**src/rtl/pov_pkg.sv**
```systemverilog
// Shared POV link constants, transmitter state encoding and a counter-width helper.
// The receiver-side bit/character counters reload from these same constants.
package pov_pkg;
    localparam int CHAR_W_DEF  = 8;
    localparam int STR_LEN_DEF = 12;
    localparam int GAP_DEF     = 1;

    typedef enum logic [1:0] {
        ST_FILL,
        ST_ARMED,
        ST_SEND,
        ST_GAP
    } tx_state_t;

    // Width of a counter spanning 0..range-1, never narrower than one bit.
    function automatic int cnt_w(input int range);
        return (range > 1) ? $clog2(range) : 1;
    endfunction
endpackage

```
**src/rtl/string_tx_if.sv**
```systemverilog
// Byte-load port, start/status handshake and serial framing outputs of string_tx.
// The master side drives characters and start; the slave side is the framer.
interface string_tx_if #(
    parameter int CHAR_W = 8
) ();
    logic [CHAR_W-1:0] char_in;
    logic              char_we;
    logic              char_ready;
    logic              start;
    logic              busy;
    logic              done;
    logic              TxData;
    logic              WriteChar;
    logic              WriteString;

    modport master (
        output char_in, char_we, start,
        input  char_ready, busy, done, TxData, WriteChar, WriteString
    );

    modport slave (
        input  char_in, char_we, start,
        output char_ready, busy, done, TxData, WriteChar, WriteString
    );
endinterface

```
**src/rtl/string_tx_char_shifter.sv**
```systemverilog
// Parallel-load shift register presenting its MSB; zeros fill from the LSB side,
// so the output idles low once a full character has been shifted out.
module char_shifter #(
    parameter int W = 8
) (
    input  logic         clk_2,
    input  logic         reset,
    input  logic         load,
    input  logic         shift,
    input  logic [W-1:0] dat,
    output logic         msb
);
    logic [W-1:0] sr;

    always_ff @(posedge clk_2) begin
        if (reset)
            sr <= '0;
        else if (load)
            sr <= dat;
        else if (shift)
            sr <= {sr[W-2:0], 1'b0};
    end

    assign msb = sr[W-1];
endmodule

```
**src/rtl/string_tx.sv**
```systemverilog
// POV string framer: buffers STR_LEN characters, then sends them MSB-first with WriteChar/WriteString
// strobes; first bit one cycle after start, no backpressure once sending (writes refused outside FILL).
module string_tx
    import pov_pkg::*;
#(
    parameter int CHAR_W  = CHAR_W_DEF,
    parameter int STR_LEN = STR_LEN_DEF,
    parameter int GAP     = GAP_DEF
) (
    input  logic        clk_2,
    input  logic        reset,
    string_tx_if.slave  bus
);
    localparam int PW = cnt_w(STR_LEN);
    localparam int BW = cnt_w(CHAR_W);
    localparam int GW = cnt_w(GAP);
    localparam logic [PW-1:0] LAST    = PW'(STR_LEN - 1);
    localparam logic [BW-1:0] BIT_TOP = BW'(CHAR_W - 1);
    localparam logic [GW-1:0] GAP_TOP = GW'(GAP - 1);

    tx_state_t         state;
    logic [CHAR_W-1:0] mem [STR_LEN];
    logic [PW-1:0]     wr_ptr;
    logic [PW-1:0]     chr_idx;
    logic [BW-1:0]     bit_idx;
    logic [GW-1:0]     gap_cnt;
    logic              char_ready, busy, done, write_char, write_string;
    logic              start_go, next_chr, tx_bit;
    logic [PW-1:0]     ld_idx;

    assign start_go = (state == ST_ARMED) && bus.start;
    assign next_chr = (state == ST_GAP) && (gap_cnt == '0) && (chr_idx != LAST);
    assign ld_idx   = start_go ? '0 : chr_idx + PW'(1);

    // Buffer is deliberately left out of reset; only FILL may change it.
    always_ff @(posedge clk_2) begin
        if (!reset && state == ST_FILL && bus.char_we)
            mem[wr_ptr] <= bus.char_in;
    end

    always_ff @(posedge clk_2) begin
        if (reset) begin
            state        <= ST_FILL;
            wr_ptr       <= '0;
            chr_idx      <= '0;
            bit_idx      <= BIT_TOP;
            gap_cnt      <= '0;
            char_ready   <= 1'b1;
            busy         <= 1'b0;
            done         <= 1'b0;
            write_char   <= 1'b0;
            write_string <= 1'b0;
        end else begin
            done         <= 1'b0;
            write_string <= 1'b0;
            case (state)
                ST_FILL: begin
                    if (bus.char_we) begin
                        if (wr_ptr == LAST) begin
                            state      <= ST_ARMED;
                            wr_ptr     <= '0;
                            char_ready <= 1'b0;
                        end else begin
                            wr_ptr <= wr_ptr + PW'(1);
                        end
                    end
                end
                ST_ARMED: begin
                    if (bus.start) begin
                        state      <= ST_SEND;
                        chr_idx    <= '0;
                        bit_idx    <= BIT_TOP;
                        busy       <= 1'b1;
                        write_char <= 1'b1;
                    end
                end
                ST_SEND: begin
                    if (bit_idx == '0) begin
                        state        <= ST_GAP;
                        gap_cnt      <= GAP_TOP;
                        write_char   <= 1'b0;
                        write_string <= 1'b1;
                    end else begin
                        bit_idx <= bit_idx - BW'(1);
                    end
                end
                ST_GAP: begin
                    if (gap_cnt != '0) begin
                        gap_cnt <= gap_cnt - GW'(1);
                    end else if (chr_idx == LAST) begin
                        state      <= ST_FILL;
                        done       <= 1'b1;
                        busy       <= 1'b0;
                        char_ready <= 1'b1;
                    end else begin
                        state      <= ST_SEND;
                        chr_idx    <= chr_idx + PW'(1);
                        bit_idx    <= BIT_TOP;
                        write_char <= 1'b1;
                    end
                end
                default: state <= ST_FILL;
            endcase
        end
    end

    char_shifter #(.W(CHAR_W)) u_shifter (
        .clk_2 (clk_2),
        .reset (reset),
        .load  (start_go || next_chr),
        .shift (state == ST_SEND),
        .dat   (mem[ld_idx]),
        .msb   (tx_bit)
    );

    assign bus.char_ready  = char_ready;
    assign bus.busy        = busy;
    assign bus.done        = done;
    assign bus.TxData      = tx_bit;
    assign bus.WriteChar   = write_char;
    assign bus.WriteString = write_string;
endmodule

```
**src/flat_wrapper.sv**
```systemverilog
// flat-port wrapper written by rule: the top's interface ports become plain ports
module string_tx_flat import pov_pkg::*;
#(
    parameter int CHAR_W  = CHAR_W_DEF,
    parameter int STR_LEN = STR_LEN_DEF,
    parameter int GAP     = GAP_DEF
)
  (clk_2, reset, bus_char_in, bus_char_we, bus_start, bus_char_ready, bus_busy, bus_done, bus_TxData, bus_WriteChar, bus_WriteString);
  string_tx_if #(.CHAR_W(CHAR_W)) bus_i ();
  input  logic clk_2;
  input  logic reset;
  input wire logic [$bits(bus_i.char_in)-1:0] bus_char_in;
  input wire logic [$bits(bus_i.char_we)-1:0] bus_char_we;
  input wire logic [$bits(bus_i.start)-1:0] bus_start;
  output wire logic [$bits(bus_i.char_ready)-1:0] bus_char_ready;
  output wire logic [$bits(bus_i.busy)-1:0] bus_busy;
  output wire logic [$bits(bus_i.done)-1:0] bus_done;
  output wire logic [$bits(bus_i.TxData)-1:0] bus_TxData;
  output wire logic [$bits(bus_i.WriteChar)-1:0] bus_WriteChar;
  output wire logic [$bits(bus_i.WriteString)-1:0] bus_WriteString;
  assign bus_i.char_in = bus_char_in;
  assign bus_i.char_we = bus_char_we;
  assign bus_i.start = bus_start;
  assign bus_char_ready = bus_i.char_ready;
  assign bus_busy = bus_i.busy;
  assign bus_done = bus_i.done;
  assign bus_TxData = bus_i.TxData;
  assign bus_WriteChar = bus_i.WriteChar;
  assign bus_WriteString = bus_i.WriteString;
  string_tx #(.CHAR_W(CHAR_W), .STR_LEN(STR_LEN), .GAP(GAP)) u_core (.clk_2(clk_2), .reset(reset), .bus(bus_i));
endmodule
```
**config.mk**
```make
export PLATFORM = asap7
export DESIGN_NAME = string_tx_flat
export DESIGN_NICKNAME = d
export VERILOG_FILES = /design/src/rtl/pov_pkg.sv /design/src/rtl/string_tx_if.sv /design/src/rtl/string_tx_char_shifter.sv /design/src/rtl/string_tx.sv /design/src/flat_wrapper.sv
export SDC_FILE = /design/constraint.sdc
export NUM_CORES = 1
export LEC_CHECK = 0
export BUFFER_PORTS_ARGS = -buffer_cell BUFx4_ASAP7_75t_R
export CORE_ASPECT_RATIO = 1.25
export CORE_MARGIN = 1
export CORE_UTILIZATION = 30
export CORNER = TC
export CTS_CLUSTER_DIAMETER = 10
export DETAILED_ROUTE_END_ITERATION = 10
export PLACE_DENSITY_LB_ADDON = 0.08
export SLEW_MARGIN = 20
export SYNTH_ARGS = -nofsm -noshare
export SYNTH_HDL_FRONTEND = slang
export SYNTH_SLANG_ARGS = --single-unit
```
**constraint.sdc**
```tcl
# times in ps, capacitances in fF
create_clock -name clk_2 -period 446 [get_ports clk_2]
set_input_delay 44.6 -clock clk_2 [delete_from_list [all_inputs] [get_ports clk_2]]
set_output_delay 44.6 -clock clk_2 [all_outputs]
set_load 3 [all_outputs]
```
==> impl_metrics.csv, run 1 <==
group,metric,value,unit
outcome,outcome,"finished, final reports clean",
power,p_per_area,9670,mW/mm^2
clocking,cts_root_buf,"BUFx4",
critical_path,crit_type,"flop to flop",
die,placement_rows,69,
clocking,clk_pin_slew,14,ps
critical_path,cp.required,512,ps
critical_path,reg2reg_to,"u_core.u_shifter.sr[7]",
drt,wl_m3,1030,um
die,die_y,20.9,um
sta,setup_viol,0,
drt,drt_wl_total,2040,um
drt,post_drt_via_cell_ratio,7.19,
sta,finalClockSkew,5.98,ps
sta,fin_crit_sh,0.825,
global_routing,grt.overflow.total,0,
synthesis,syn_area,85.6,sq um
power,power,0.890,mW
clocking,cts_buffer_depth,2,
synthesis,synthFlopType,"DFFHQNx1",
finish,fin_util,0.328,
flow_run,maxCapViolations,0,
power,peakVddDrop,2.93,mV
placement,place.gp.congestion,0.542,
finish,nets,649,
clocking,cts_tree,"done",
clocking,cts_buffers,17,
critical_path,cp_max_fo,21,
sta,relSlewSlack,0.465,
sta,finalHoldViolations,0,
global_routing,grt_max_degree,27,
finish,num_antenna_cells,0,
worst_hold_path,worstHoldStart,"bus_char_in[0]",
sta,holdWs,5.37,ps
sta,rsz0062_at_grt,"no",
drt,drtAntennaViolNets,0,
sta,tightest_slew,171,ps
sta,finalSetupTns,0,ps
synthesis,synth-seq-cells,122,
critical_path,reg2reg_from,"u_core.state[1]",
die,fp.dieW,17.1,um
finish,drive_gt1_frac,0.331,
drt,dr.pass1.iters,4,
synthesis,yosysWarnings,1,
synthesis,async_flop_share,0,
synthesis,netlist_instances,647,
synthesis,synthesis.nets,659,
placement,place_inst,753,
drt,wl_per_cell,2.59,um
placement,portBuffers,17,
sta,fmaxAchievable,2.72,GHz
drt,drc,0,
die,start_util,0.305,
placement,pre_cts_ws,87.1,ps
finish,final_area,92.0,sq um
placement,dpl-instance-area,86.9,sq um
critical_path,startpoint_type,"flop",
sta,min_period,368,ps
sta,setup_slack,78.1,ps
critical_path,rrSetupSlack,78,ps
worst_hold_path,hold_depth,2,
clocking,cts_resized,0,
critical_path,worstPathArrival,434,ps
clocking,clock_sinks,122,
finish,area_growth,7.55,%
clocking,clk_latency,85,ps
global_routing,grt_usage,0.0701,
power,p_leak,90.3,nW
worst_hold_path,hold_class,"input port to flop",
die,die_area,357,sq um
synthesis,yosysSeqAreaShare,0.416,
global_routing,grt_pass1_wl,3040,um
clocking,hold_buffers,2,
synthesis,syn_avg_cell_area,0.132,sq um
sta,finalMaxSlewViolations,0,
clocking,cts_setup_buffers,0,
die,core_area,281,sq um
drt,drt_iter0_drc,117,
clocking,htree_levels,4,
drt,wl_m4,113,um
global_routing,grt_pass1_vias,5125,
drt,m2Wirelength,870,um
drt,dr_total_vias,5656,
placement,place_hpwl,1400,um
finish,finalNonFillerCells,787,
critical_path,r2r.worst_path.cells,7,
synthesis,ys_types,34,
critical_path,endpoint_kind,"flop",
worst_hold_path,hold_end,"u_core.mem[10][0]",
die,num_io_pins,18,
==> flip-flops by register name (all words and copies together), names as in the netlist <==
signal / count
u_core.bus.busy: 1
u_core.bit_idx: 3
u_core.bus.done: 1
u_core.u_shifter.sr: 8
u_core.bus.WriteChar: 1
u_core.bus.WriteString: 1
u_core.state: 2
u_core.wr_ptr: 4
u_core.mem: 96
u_core.bus.char_ready: 1
u_core.chr_idx: 4
==> critical path: stages (launching register included) <==
cell	delay, ps
DFFHQNx1	68
BUFx3	38
INVx2	18
OR3x1	79
AO32x1	48
OA211x2	36
OR4x1	41
AOI211x1	16
==> area by class of cell <==
cell class	count	area, sq um
Fill cell	1323	189
Multi-Input combinational cell	450	44.2
Sequential cell	122	35.6
Clock buffer	26	4.55
Tap cell	138	4.02
Timing Repair Buffer	25	2.39
Inverter	21	0.962
Clock inverter	5	0.365
==> kinds of logic after synthesis <==
kind of cell / Yosys count / share of synthesized area
AO/OA/AOI/OAI: 221 / 0.271
XOR/XNOR: 3 / 0.00579
buffers and inverters: 75 / 0.0681
flip-flops: 122 / 0.416
AND/OR/NAND/NOR: 226 / 0.239
==> cell usage in the layout, fill, tap and decap left out, drive strengths merged <==
cell	n
OAI21	10
AO221	10
AND2	26
OA22	2
AND5	5
OA211	20
NAND2	83
AOI21	2
XOR2	2
OA21	90
DFFHQN	122
INV	26
OR4	12
NOR2	46
AO32	7
AND3	9
NAND3	2
XNOR2	1
OR2	14
AOI211	7
BUF	51
AO33	2
OR3	25
AO21	71
NOR3	1
AND4	3
==> synth_stat cells (3+ instances only) <==
cell,number,area [sq um]
AND2x2,25,2.19
AND3x1,9,0.787
AND4x1,3,0.306
AND5x1,5,0.583
AO21x1,71,6.21
AO221x1,10,1.46
AO32x1,7,0.816
AOI211x1,7,1.22
BUFx2,28,2.04
BUFx3,15,1.31
BUFx4f,3,0.350
BUFx6f,8,1.17
DFFHQNx1,122,35.6
INVx1,19,0.831
NAND2x1,82,7.17
NOR2x1,46,4.02
OA211x2,20,2.33
OA21x2,90,9.19
OAI21x1,10,1.17
OR2x2,14,1.22
OR3x1,25,2.19
OR4x1,12,1.22
==> metal layers <==
metal | vias to the layer above | share of wire | GRT usage
M5 | 0 | 0.014 | 0.0162
M4 | 23 | 0.055 | 0.0190
M3 | 235 | 0.50 | 0.145
M1 | 2227 | - | -
M2 | 3171 | 0.43 | 0.160
M7 | - | 0 | 0
M6 | 0 | 0 | 0
==> where the power goes <==
group	internal (mW)	switching (mW)
registers	0.394	0.0274
logic	0.0810	0.0482
clock network	0.207	0.132
total	0.682	0.208
==> worst max-delay path by stage <==
stage / start / end / slack, ps / depth (start not counted)
after CTS: u_core.state[1] / u_core.u_shifter.sr[7] / 83 / 7
final: u_core.state[1] / u_core.u_shifter.sr[7] / 78 / 7
after detailed placement: u_core.state[1] / u_core.u_shifter.sr[7] / 87 / 7
after floorplan: u_core.state[0] / u_core.chr_idx[2] / 156 / 7
after global placement: u_core.state[0] / u_core.mem[7][0] / 91 / 7
after global routing: u_core.state[1] / u_core.u_shifter.sr[6] / 68 / 7
(Power assumes the default switching activity.)
==> run 2, diff against run 1 <==
==> constraint.sdc (replaced) <==
# times in ps, capacitances in fF
create_clock -name clk_2 -period 350 [get_ports clk_2]
set_input_delay 35 -clock clk_2 [delete_from_list [all_inputs] [get_ports clk_2]]
set_output_delay 35 -clock clk_2 [all_outputs]
set_load 3 [all_outputs]
==> impl_metrics.csv, run 2 (synthesized netlist as in run 1, its figures left out) <==
group,metric,value,unit
sta,setup_viol,0,
die,fp.dieW,17.1,um
clocking,clock_sinks,122,
clocking,cts_buffers,17,
die,die_y,20.9,um
finish,regMostFlops,"u_core.mem",
sta,finalSetupTns,0,ps
placement,pre_cts_ws,19.9,ps
power,p_per_area,12100,mW/mm^2
critical_path,slowest_delay,78,ps
sta,fin_crit_sh,0.960,
finish,num_antenna_cells,0,
finish,largest_reg_flops,96,
clocking,cts_setup_buffers,0,
flow_run,maxCapViolations,0,
sta,relSlewSlack,0.674,
drt,drt_iter0_drc,127,
finish,final_area,93.9,sq um
critical_path,critical_path.top_delay_family,"compound AO/OA/AOI/OAI gates",
placement,place_hpwl,1500,um
critical_path,crit_cells,7,
critical_path,cp.required,415,ps
critical_path,path_cells,"INVx3, AO21x1, BUFx3, AND2x2, OA211x2, OR4x1, AOI211x1",
sta,min_period,336,ps
drt,wl_m3,1030,um
sta,tightest_slew,104,ps
drt,drtAntennaViolNets,0,
sta,fmaxAchievable,2.98,GHz
drt,drc,0,
die,core_area,281,sq um
critical_path,endpoint_kind,"flop",
die,placement_rows,69,
global_routing,grt_pass1_wl,3030,um
global_routing,grt_max_degree,24,
sta,setup_slack,14.0,ps
global_routing,grt_usage,0.0702,
drt,dr.pass1.iters,3,
drt,wl_m4,99,um
drt,post_drt_via_cell_ratio,7.08,
critical_path,startpoint_type,"flop",
clocking,clk_latency,85,ps
critical_path,cp_max_fo,16,
placement,portBuffers,17,
finish,drive_gt1_frac,0.351,
clocking,htree_levels,4,
placement,dpl-instance-area,88.3,sq um
placement,place.gp.congestion,0.558,
sta,finalClockSkew,6.35,ps
drt,wl_per_cell,2.53,um
clocking,clk_pin_slew,14,ps
power,p_leak,94.1,nW
finish,final_common_cell,"DFFHQNx1",
finish,layout_common_cells,"122 x DFFHQNx1, 90 x OA21x2, 82 x NAND2x1, 71 x AO21x1, 46 x NOR2x1",
critical_path,cp_slowest_cell,"DFFHQNx1",
finish,fin_util,0.334,
drt,dr_total_vias,5714,
clocking,cts_buffer_depth,2,
clocking,cts_tree,"done",
outcome,outcome,"finished, final reports clean",
die,start_util,0.305,
sta,rsz0062_at_grt,"no",
critical_path,worstPathBufferInverterCount,2,
finish,nets,671,
critical_path,r2r.worst_path.cells,7,
sta,finalHoldViolations,0,
power,peakVddDrop,3.17,mV
critical_path,worstPathArrival,401,ps
critical_path,crit_type,"flop to flop",
global_routing,grt_pass1_vias,5198,
sta,finalMaxSlewViolations,0,
sta,holdWs,11.4,ps
global_routing,grt.overflow.total,0,
clocking,cts_root_buf,"BUFx4",
finish,top_regs,"u_core.mem x96, u_core.u_shifter.sr x8",
worst_hold_path,hold_depth,3,
drt,m2Wirelength,882,um
die,num_io_pins,18,
worst_hold_path,hold_class,"input port to flop",
finish,area_growth,9.69,%
drt,drt_wl_total,2040,um
die,die_area,357,sq um
-- run 2: changes by cell type in the layout (fill, tap and decap cells not counted), sizes merged --
| cell | previous run | this run |
|---|---|---|
| BUF | 51 | 76 |
| INV | 26 | 21 |
-- run 2: final timing paths --
check / startpoint / endpoint / slack, ps
setup / recovery: u_core.chr_idx[0] / u_core.u_shifter.sr[3] / 14
hold / removal: bus_char_in[0] / u_core.mem[10][0] / 11
setup reg to reg: u_core.chr_idx[0] / u_core.u_shifter.sr[3] / 14
hold reg to reg: u_core.wr_ptr[3] / u_core.wr_ptr[3] / 63
-- run 2: what timing repair did --
| action | in CTS | in global routing |
|---|---|---|
| endpoints found under the hold margin | 104 | 0 |
| hold buffers | 10 | 0 |
| gates resized for setup | 0 | 0 |
| endpoints found under the setup margin | 0 | 0 |
-- run 2: area by class of cell --
class / count / area [sq um]
flip-flops and latches: 122 / 35.6
repair buffers: 47 / 4.33
inverters: 21 / 0.962
clock buffers: 29 / 4.81
multi-input cells: 450 / 44.2
fillers: 1330 / 187
well taps: 138 / 4.02
-- run 2: worst reg2reg max path: stages (launching register included) --
cell and delay, ps:
DFFHQNx1 78, INVx3 32, AO21x1 47, BUFx3 42, AND2x2 32, OA211x2 31
OR4x1 41, AOI211x1 16
-- run 2: metrics by stage --
stage	power [mW]	instances
floorplan	0.694	647
global placement	0.717	768
detailed placement	0.717	768
CTS	1.14	807
global route	1.16	807
finish	1.13	807
-- run 2: layer usage --
metal	global-route usage	share of wire
M3	0.145	0.50
M4	0.0195	0.049
M5	0.0155	0.014
M2	0.159	0.43
M6	0	0
M7	0	0
-- run 2: power by group --
part / switching, mW / internal, mW
Sequential: 0.0359 / 0.502
Combinational: 0.0629 / 0.105
Clock: 0.156 / 0.269
Total: 0.255 / 0.877
